$ cat src/rtl/stream_fifo.sv
// Single-clock first-word-fall-through FIFO with valid/ready handshakes on both sides.
// Flags come only from the registered occupancy count, so no input reaches an output combinationally.
module stream_fifo #(
  parameter int WIDTH = 8,
  parameter int DEPTH = 10
) (
  input  logic             clk,
  input  logic             reset,
  input  logic [WIDTH-1:0] data_in,
  input  logic             data_in_val,
  output logic             data_in_rdy,
  output logic [WIDTH-1:0] data_out,
  output logic             data_out_val,
  input  logic             data_out_rdy
);

  localparam int PW = (DEPTH > 1) ? $clog2(DEPTH) : 1;
  localparam int CW = $clog2(DEPTH + 1);

  logic [WIDTH-1:0] buffer [DEPTH];
  logic [PW-1:0]    wr_ptr;
  logic [PW-1:0]    rd_ptr;
  logic [CW-1:0]    count;

  logic w_push;
  logic w_pop;

  // DEPTH need not be a power of two, so wrap explicitly rather than by overflow
  function automatic logic [PW-1:0] ptr_inc(input logic [PW-1:0] p);
    if (p == PW'(DEPTH - 1)) return '0;
    else                     return p + PW'(1);
  endfunction

  assign data_in_rdy  = (count != CW'(DEPTH));
  assign data_out_val = (count != '0);
  assign data_out     = buffer[rd_ptr];

  assign w_push = data_in_val & data_in_rdy;
  assign w_pop  = data_out_val & data_out_rdy;

  always_ff @(posedge clk or negedge reset) begin
    if (!reset) begin
      wr_ptr <= '0;
      rd_ptr <= '0;
      count  <= '0;
    end else begin
      if (w_push) wr_ptr <= ptr_inc(wr_ptr);
      if (w_pop)  rd_ptr <= ptr_inc(rd_ptr);
      case ({w_push, w_pop})
        2'b10:   count <= count + CW'(1);
        2'b01:   count <= count - CW'(1);
        default: count <= count;
      endcase
    end
  end

  // Storage is deliberately left out of reset; stale words sit behind data_out_val=0.
  always_ff @(posedge clk) begin
    if (w_push) buffer[wr_ptr] <= data_in;
  end

endmodule

$ cat config.mk
export PLATFORM = asap7
export DESIGN_NAME = stream_fifo
export DESIGN_NICKNAME = d
export VERILOG_FILES = /design/src/rtl/stream_fifo.sv
export SDC_FILE = /design/constraint.sdc
export NUM_CORES = 1
export LEC_CHECK = 0
export ABC_AREA = 0
export BUFFER_PORTS_ARGS = -buffer_cell BUFx4_ASAP7_75t_R
export CAP_MARGIN = 20
export CORE_ASPECT_RATIO = 0.8
export CORE_MARGIN = 1.2
export CORE_UTILIZATION = 46
export CORNER = WC
export CTS_CLUSTER_DIAMETER = 30
export DETAILED_ROUTE_END_ITERATION = 16
export HOLD_SLACK_MARGIN = 8.0
export SYNTH_ARGS = -nofsm -noshare
export SYNTH_HDL_FRONTEND = slang
export SYNTH_SLANG_ARGS = --single-unit
$ cat constraint.sdc
# times in ps, capacitances in fF
create_clock -name clk -period 1040 [get_ports clk]
set_input_delay 208 -clock clk [delete_from_list [all_inputs] [get_ports clk]]
set_output_delay 208 -clock clk [all_outputs]
set_load 10 [all_outputs]
==> results of run 1 <==
layout make-up:
type	count	area, um^2
Fill cell	796	75.9
Multi-Input combinational cell	346	35.0
Sequential cell	92	27.9
Inverter	97	4.26
Tap cell	80	2.33
Timing Repair Buffer	23	2.29
Clock buffer	13	1.47
Tie cell	12	0.525
Clock inverter	2	0.190
registers in the layout, summed over array words and instances, names as in the netlist:
| register | flops |
|---|---|
| count | 4 |
| wr_ptr | 4 |
| buffer | 80 |
| rd_ptr | 4 |
per-stage QoR:
step,cell area (um^2),utilization,hold slack (ps)
after floorplan,72.0,-,94.2
after global placement,72.3,0.482,96.5
after detailed placement,72.3,0.482,96.6
after CTS,74.0,0.493,97.5
after global routing,74.0,0.493,99.9
final,74.0,0.493,97.1
where the power goes:
part           internal (uW)  switching, uW  total [uW]
clock network           20.3           27.3        47.7
registers                152           34.0         186
logic                    122            146         269
total                    294            208         503
logic make-up (layout without fill, tap and decap cells):
| kind of cell | Yosys count | in the layout | share of synthesized area |
|---|---|---|---|
| buf+inv | 141 | 135 | 0.120 |
| simple gates | 172 | 172 | 0.222 |
| other cells | 1 | 12 | 0.000611 |
| flops | 92 | 92 | 0.390 |
| fa+ha+maj | 1 | 1 | 0.00285 |
| compound gates | 167 | 167 | 0.251 |
| xor+xnor | 6 | 6 | 0.0137 |
routing by layer:
layer / vias to the layer above / GRT usage / routed length [um]
M7: - / 0 / 0
M6: 0 / 0 / 0
M5: 0 / 0.0157 / 22
M4: 17 / 0.0252 / 150
M3: 285 / 0.151 / 669
M2: 2659 / 0.239 / 717
M1: 1909 / - / -
critical path, delay by kind of cell (launching register included):
kind / cells / cell delay, ps
flip-flops: 1 / 167
AO/OA/AOI/OAI: 3 / 111
AND/OR/NAND/NOR: 1 / 34
buffers and inverters: 2 / 169
placed cells by master, fill, tap and decap left out, types with 2 or more instances in the layout:
master,count
AO22x1,2
AO32x1,2
TIEHIx1,12
NOR2x1,4
INVx1,96
AND4x1,2
NAND2x2,10
BUFx2,2
NAND2x1,16
OR3x1,5
AND2x2,38
XNOR2x2,5
BUFx4,30
AND3x1,88
OR4x1,2
OA211x2,16
AO21x2,20
DFFASRHQNx1,12
OAI21x1,4
DFFHQNx1,80
AO21x1,95
AOI22x1,14
BUFx4f,3
OR2x2,4
AO31x2,7
worst max path at each step:
stage / depth (start not counted) / end
floorplan: 8 / count[1]
global placement: 6 / data_out[0]
detailed placement: 6 / data_out[6]
CTS: 6 / data_out[6]
global route: 6 / data_out[6]
finish: 6 / data_out[6]
==> metrics.txt, run 1 <==
hold depth 2; Die X-Extent 16.3 um; RSZ-0062 raised after global routing no; Tcrit/Tclk final 0.759; number of global-route vias before repair 4306; CTS tree done; Worst Setup End Kind output pin; Post-CTS Resized 0; VDD IR max 1.73 mV; Slew Viols, Final 0; first-pass GRT wire length 2.40 mm; largest net degree at the start of global routing 32; Final Hold Viols 0; relative slew slack 0.356; core area 150 um^2; fmax 1.27 GHz; worst slack, placed 365 ps; Hold WC Path Type flop to flop; Non-Filler Instances 665; Setup Skew 6.87 ps; Worst Setup Start Kind flop; R2R cell count 8; dpl hpwl 1.10 mm; setup bufs post-CTS 0; kind of critical path flop to output pin; synth top area cells DFFHQNx1, AO21x1, AND3x1; vias 4870; slowest CP cell DFFASRHQNx1; flip-flop and latch count after synthesis 92; sequential share of the synthesized area 0.390; Clock transition at path regs 41 ps; top cell type's share of synthesized area 0.326; final antenna-violating net count 0; Yosys cell types 38; hold buffers post-CTS 0; num rows 40; Max Cap Violations 0; fin worst setup slack 250 ps; Sink Count 92; Final setup viols 0; critical path, cell by cell BUFx2 > NOR2x1 > AO21x1 > AO21x1 > OA31x2 > BUFx4; GP Congestion 0.571; drt pass-1 iters 3; leak pwr 0.784 uW; IO Pins 22; top_reg_cell synth DFFHQNx1; post-synthesis cell area 71.6 um^2; antenna cells 0; worst flop-to-flop path endpoint count[1]; crit path from rd_ptr[0]; final wirelength 1.56 mm; routed len/inst 2.35 um; HP Start buffer[7][6]; DRT iter0 DRCs 102; Die H 13.6 um; Post-layout nets 594; pwr/cell area 6800 nW/um^2; Avg Vias per Cell 7.32; Synth Instances 580; Clock Path Buffers 2; grt ovf 0; reg2reg start count[0]; die area 222 um^2; top cells by instance count after synthesis INVx1, AO21x1, AND3x1; Worst path max stage delay 167 ps; dpl cells 650; worst endpoint required time 832 ps; Tmin final 790 ps; top-count cell post-synth INVx1; most used cell, CP AO21x1; total CTS buffers 9; Remaining DRCs 0; R2R setup slack 451 ps; crit-path max FO 25; Root Driver BUFx4; share of layout cells above drive strength 1 0.248; Area Growth Syn to Fin 3.36%; Initial Util 0.477; # port buffers 21; actual slew at the worst max-slew pin 206 ps; Mean Syn Cell Area 0.123 um^2; Worst-Skew Late Latency 96 ps; leading area contributor after synthesis DFFHQNx1; hold endpoint buffer[7][6]; Final TNS setup 0 ps; ys async rst share 0.130; status completed; Tot Pwr 503 uW; WP data arrival 582 ps; # H-tree levels 3; Synth Warn # 1; total track usage 0.0878
(Power assumes the default switching activity.)
==> inputs of run 2 (changes only) <==
Settings changed: PLACE_DENSITY from default to 0.67.
Clock period 1040 ps to 680 ps, I/O delays scaled along.
==> run 2 against run 1 <==
Net effect:
- via count is 0.72% higher
- global-route usage is 0.66 points lower
- sequential cell count stayed put
- clock skew is 0.36 ps lower
- non-clock buffer count stayed put
- highest routed layer unchanged
- critical path type unchanged
==> metrics.txt, run 2 (same netlist as run 1, synthesis figures left out) <==
relative slew slack 0.350 (was 0.356); CTS tree done (unchanged); Clock Path Buffers 2 (unchanged); largest net degree at the start of global routing 53 (was 32); dpl hpwl 985 um (was 1.10 mm); status completed (unchanged); Worst Setup Start Kind flop (unchanged); Psw 317 uW (was 208 uW); first-pass GRT wire length 2.26 mm (was 2.40 mm); Setup Skew 6.51 ps (was 6.87 ps); num rows 40 (unchanged); Initial Util 0.477 (unchanged); vias 4905 (was 4870); # port buffers 21 (unchanged); worst flop-to-flop path endpoint count[1] (unchanged); # H-tree levels 3 (unchanged); die area 222 um^2 (unchanged); setup bufs post-CTS 0 (unchanged); IO Pins 22 (unchanged); crit path capture data_out[6] (unchanged); Hold WC Path Type input port to async pin (was flop to flop); P_int 468 uW (was 294 uW); Switching Fraction 0.404 (was 0.413); register share of total power 0.350 (was 0.371); worst endpoint required time 544 ps (was 832 ps); Final setup viols 0 (unchanged); VDD IR max 2.71 mV (was 1.73 mV); grt ovf 0 (unchanged); Finished Core Util 0.498 (was 0.493); GP Congestion 0.574 (was 0.571); most frequent cells in the layout INVx1, AO21x1, AND3x1 (unchanged); Die H 13.6 um (unchanged); Tmin final 649 ps; max reg flops 80 (unchanged); final wirelength 1.44 mm (was 1.56 mm); number of global-route vias before repair 4248 (was 4306); Remaining DRCs 0 (unchanged); Comb power frac 0.532 (was 0.534); Die X-Extent 16.3 um (unchanged); crit-path max FO 8 (was 25); R2R cell count 8 (unchanged); WP data arrival 513 ps (was 582 ps); hold buffers post-CTS 0 (unchanged); Area Growth Syn to Fin 4.30% (was 3.36%); leak pwr 0.800 uW (was 0.784 uW); total CTS buffers 9 (unchanged); R2R setup slack 105 ps (was 451 ps); pwr/cell area 10500 nW/um^2 (was 6800 nW/um^2); reg2reg start count[0] (unchanged); drt pass-1 iters 3 (unchanged); DRT iter0 DRCs 83 (was 102); Hold Worst Slack 36.2 ps (was 97.1 ps); Worst-Skew Late Latency 97 ps (was 96 ps); Final Hold Viols 0 (unchanged); fmax 1.54 GHz; Max Cap Violations 0 (unchanged); final antenna-violating net count 0 (unchanged); Sink Count 92 (unchanged); Root Driver BUFx4 (unchanged); Clock transition at path regs 42 ps (was 41 ps); antenna cells 0 (unchanged); routed len/inst 2.16 um (was 2.35 um); total track usage 0.0812 (was 0.0878); share of layout cells above drive strength 1 0.249 (was 0.248); Largest Register buffer (unchanged); Final TNS setup 0 ps (unchanged); Avg Vias per Cell 7.36 (was 7.32); kind of critical path flop to output pin (unchanged); core area 150 um^2 (unchanged); Post-layout nets 594 (unchanged); Clk pwr share 0.118 (was 0.095); Worst Setup End Kind output pin (unchanged); RSZ-0062 raised after global routing no (unchanged); Tcrit/Tclk final 0.955; most common cell after layout, fill and taps aside INVx1 (unchanged); crit path from rd_ptr[2] (was rd_ptr[0]); Slew Viols, Final 0 (unchanged); actual slew at the worst max-slew pin 208 ps (was 206 ps); Tot Pwr 786 uW (was 503 uW)
-- run 2: cell types whose count changed in the layout (fill, tap and decap cells not counted) --
cell,previous run,this run
BUFx5,0,1
BUFx24,0,2
INVx3,1,4
BUFx4f,3,0
INVx6,1,0
BUFx2,2,1
-- run 2: metrics by stage --
step | instances | area, um^2 | worst slack [ps]
6_report | 666 | 74.6 | 30.5
3_3_place_gp | 650 | 72.3 | 122
4_1_cts | 666 | 74.6 | 11.7
2_1_floorplan | 591 | 72.0 | 79.9
5_1_grt | 666 | 74.6 | 12.6
3_5_place_dp | 650 | 72.3 | 109
-- run 2: power by group through the flow --
stage	Clock [uW]	Combinational (uW)	Sequential [uW]
6_report	92.5	418	275
5_1_grt	96.6	436	279
2_1_floorplan	0	389	266
4_1_cts	92.5	418	275
3_5_place_dp	0	417	281
3_3_place_gp	0	415	281
-- run 2: final cells by class --
type / instances / area, um^2
sequential: 92 / 27.9
multi-input combinational: 346 / 35.0
clock buffer: 12 / 2.00
tap: 80 / 2.33
inverter: 97 / 4.26
clock inverter: 4 / 0.292
fill: 807 / 75.2
timing repair buffer: 23 / 2.33
tie: 12 / 0.525
-- run 2: how the worst min path moves through the flow --
| stage | start | slack, ps | cells after the start | to |
|---|---|---|---|---|
| after floorplan | buffer[7][6] | 94 | 2 | buffer[7][6] |
| after global placement | buffer[9][1] | 96 | 2 | buffer[9][1] |
| after detailed placement | buffer[9][5] | 96 | 2 | buffer[9][5] |
| after CTS | reset | 34 | 1 | count[0] |
| after global routing | reset | 29 | 1 | count[0] |
| final | reset | 36 | 1 | count[0] |
-- run 2: what timing repair did --
action	CTS	global route
hold endpoints to repair	0	0
resized for setup	1	2
gates cloned	0	0
pin swaps	0	0
endpoints found under the setup margin	1	7
-- run 2: per-layer routing --
layer	global-route usage	routed length (um)	vias up
M5	0.0161	22	0
M3	0.144	627	305
M2	0.215	632	2670
M1	-	-	1909
M6	0	0	0
M4	0.0229	159	21
M7	0	0	-
-- run 2: worst max-delay path: stages, from the launching register on --
cell,delay [ps]
DFFASRHQNx1,138
NOR2x2,68
OA211x2,77
AO21x1,38
OA31x2,38
BUFx4,56
==> inputs of run 3 (changes only) <==
Settings changed: ABC_AREA 0 to 1, CORE_MARGIN 1.2 to 1.
==> run 3 against run 2 <==
Net effect:
- hold slack worse by 2.7 ps
- utilization up 0.085 points
- area after synthesis is 4.7% lower
- maximum frequency shrank 1.5%
- global-route usage about the same
- clock skew up 0.79 ps
- largest power group unchanged
- sequential share of layout area rose by 0.83 points
- critical path depth increased by 2
- die area is 9.2% lower
- cell area is 2.2% lower
- power is 6.3% lower
==> metrics.txt, run 3 <==
Final setup viols 0 (unchanged); Mean Syn Cell Area 0.136 um^2 (was 0.123 um^2); Max Cap Violations 0 (unchanged); flip-flop and latch count after synthesis 92 (unchanged); final antenna-violating net count 0 (unchanged); post-synthesis cell area 68.2 um^2 (was 71.6 um^2); total track usage 0.0815 (was 0.0812); M3 wire len 607 um (was 627 um); Remaining DRCs 0 (unchanged); share of layout cells above drive strength 1 0.171 (was 0.249); Area Growth Syn to Fin 7.08% (was 4.30%); ys async rst share 0.130 (unchanged); top_reg_cell synth DFFHQNx1 (unchanged); CTS tree done (unchanged); top cell type's share of synthesized area 0.342 (was 0.326); final wirelength 1.26 mm (was 1.44 mm); core area 146 um^2 (was 150 um^2); # H-tree levels 3 (unchanged); first-pass GRT wire length 2.02 mm (was 2.26 mm); Initial Util 0.466 (was 0.477); most used cell, CP OAI21x1; Largest Register buffer (unchanged); die area 201 um^2 (was 222 um^2); IO Pins 22 (unchanged); Root Driver BUFx4 (unchanged); DRT iter0 DRCs 63 (was 83); GP Congestion 0.550 (was 0.574); Synth Warn # 1 (unchanged); grt ovf 0 (unchanged); top-count cell post-synth NAND2x1 (was INVx1); Final Hold Viols 0 (unchanged); slowest CP cell DFFASRHQNx1 (unchanged); num rows 40 (unchanged); sequential share of the synthesized area 0.409 (was 0.390); M2 wire length 540 um (was 632 um); Clock Path Buffers 2 (unchanged); max reg flops 80 (unchanged); Synth Instances 503 (was 580); status completed (unchanged); Tcrit/Tclk final 0.970 (was 0.955); reg2reg start count[3] (was count[0]); pwr/cell area 10100 nW/um^2 (was 10500 nW/um^2); fmax 1.52 GHz (was 1.54 GHz); M4 WL 91 um (was 159 um); Setup Skew 7.30 ps (was 6.51 ps); leak pwr 0.737 uW (was 0.800 uW); Post-layout nets 541 (was 594); Worst-Skew Late Latency 98 ps (was 97 ps); relative slew slack 0.162 (was 0.350); total CTS buffers 9 (unchanged); Avg Vias per Cell 6.94 (was 7.36); Tmin final 659 ps (was 649 ps); actual slew at the worst max-slew pin 268 ps (was 208 ps); Final TNS setup 0 ps (unchanged); Die H 12.9 um (was 13.6 um); largest net degree at the start of global routing 33 (was 53); vias 4252 (was 4905); RSZ-0062 raised after global routing no (unchanged); VDD IR max 2.55 mV (was 2.71 mV); routed len/inst 2.06 um (was 2.16 um); leading area contributor after synthesis DFFHQNx1 (unchanged); Worst Setup Start Kind flop (unchanged); Sink Count 92 (unchanged); Finished Core Util 0.499 (was 0.498); Worst Setup End Kind output pin (unchanged); # port buffers 21 (unchanged); most frequent cells in the layout OAI21x1, NAND2x1, DFFHQNx1 (was INVx1, AO21x1, AND3x1); Worst path max stage delay 107 ps (was 138 ps); antenna cells 0 (unchanged); crit path from rd_ptr[0] (was rd_ptr[2]); worst endpoint required time 544 ps (about the same); WP data arrival 523 ps (was 513 ps); Clock transition at path regs 45 ps (was 42 ps); Yosys cell types 27 (was 38); drt pass-1 iters 3 (unchanged); Hold WC Path Type input port to async pin (unchanged); Slew Viols, Final 0 (unchanged); dpl hpwl 904 um (was 985 um); number of global-route vias before repair 3909 (was 4248); top cells by instance count after synthesis NAND2x1, OAI21x1, DFFHQNx1 (was INVx1, AO21x1, AND3x1); critical path, cell by cell BUFx5 > NAND2x2 > OA21x2 > NAND2x1 > OAI21x1 > OAI21x1 > BUFx4 (was NOR2x2 > OA211x2 > AO21x1 > OA31x2 > BUFx4); Die X-Extent 15.6 um (was 16.3 um); Hold Worst Slack 33.5 ps (was 36.2 ps); crit-path max FO 31 (was 8); kind of critical path flop to output pin (unchanged); synth top area cells DFFHQNx1, OAI21x1, NAND2x1 (was DFFHQNx1, AO21x1, AND3x1); fillers 714 (was 807); most common cell after layout, fill and taps aside OAI21x1 (was INVx1)
-- run 3: cell count changes after synthesis, sizes merged, moves of 11 or more --
cell | before | now
AND2 | 38 | 12
AND3 | 88 | 4
AO21 | 115 | 29
AOI21 | 1 | 21
AOI22 | 14 | 0
BUF | 44 | 32
INV | 97 | 27
NAND2 | 26 | 111
NOR2 | 5 | 27
OA21 | 1 | 12
OA211 | 16 | 1
OAI21 | 4 | 108
-- run 3: final cells by class --
class                           instances  area (um^2)  share of cell area
Tap cell                               80         2.33              0.0319
Sequential cell                        92         27.9               0.382
Tie cell                               12        0.525             0.00719
Clock buffer                            9        0.919              0.0126
Clock inverter                          7        0.831              0.0114
Multi-Input combinational cell        351         36.1               0.494
Timing Repair Buffer                   35         3.25              0.0445
Inverter                               27         1.22              0.0168
-- run 3: cell families after synthesis --
family                     synth area share
buffers and inverters                0.0635
and+or+nand+nor                       0.230
adders and majority gates           0.00299
DFF                                   0.409
AOI/OAI and AO/OA                     0.279
other                              0.000641
xor gates and xnor gates             0.0141
-- run 3: what timing repair did --
item                                    CTS  global route
hold endpoints to repair                  0             0
gates resized for setup                   2             1
setup buffers                             0             0
endpoints found under the setup margin    8             7
hold buffers                              0             0
-- run 3: critical path, delay by kind of cell, from the launching register on --
| kind | cells | cell delay [ps] |
|---|---|---|
| buf+inv | 2 | 131 |
| compound gates | 3 | 101 |
| simple gates | 2 | 79 |
| flops | 1 | 107 |
-- run 3: layer usage --
layer | global-route usage | part of all wire | vias up
M1 | - | - | 1685
M2 | 0.195 | 0.43 | 2361
M3 | 0.158 | 0.48 | 180
M4 | 0.0235 | 0.072 | 26
M5 | 0.0209 | 0.020 | 0
M6 | 0 | 0 | 0
M7 | 0 | 0 | -
-- run 3: power by group --
| part | switching (uW) | internal [uW] | total, uW | leakage [uW] |
|---|---|---|---|---|
| Clock | 46.8 | 23.4 | 70.1 | 0.0249 |
| Sequential | 54.4 | 247 | 301 | 0.277 |
| Combinational | 216 | 148 | 365 | 0.434 |
-- run 3: stage by stage --
| step | power, uW | std cells | instance area (um^2) | worst slack [ps] |
|---|---|---|---|---|
| finish | 736 | 613 | 73.0 | 20.6 |
| global route | 764 | 613 | 73.0 | 2.58 |
| CTS | 740 | 613 | 73.0 | 6.96 |
| detailed placement | 673 | 597 | 71.1 | 98.5 |
| global placement | 669 | 597 | 71.1 | 98.8 |
| floorplan | 613 | 514 | 68.7 | 144 |
-- run 3: worst paths after layout --
path | end | slack, ps | cells after the start
worst max-delay path | data_out[5] | 21 | 7
worst min-delay path | count[1] | 34 | 1
worst max register to register | count[2] | 170 | 11
worst min register to register | buffer[9][4] | 75 | 1
max in group asynchronous | rd_ptr[3] | 622 | 1
min in group clk | buffer[9][4] | 75 | 1
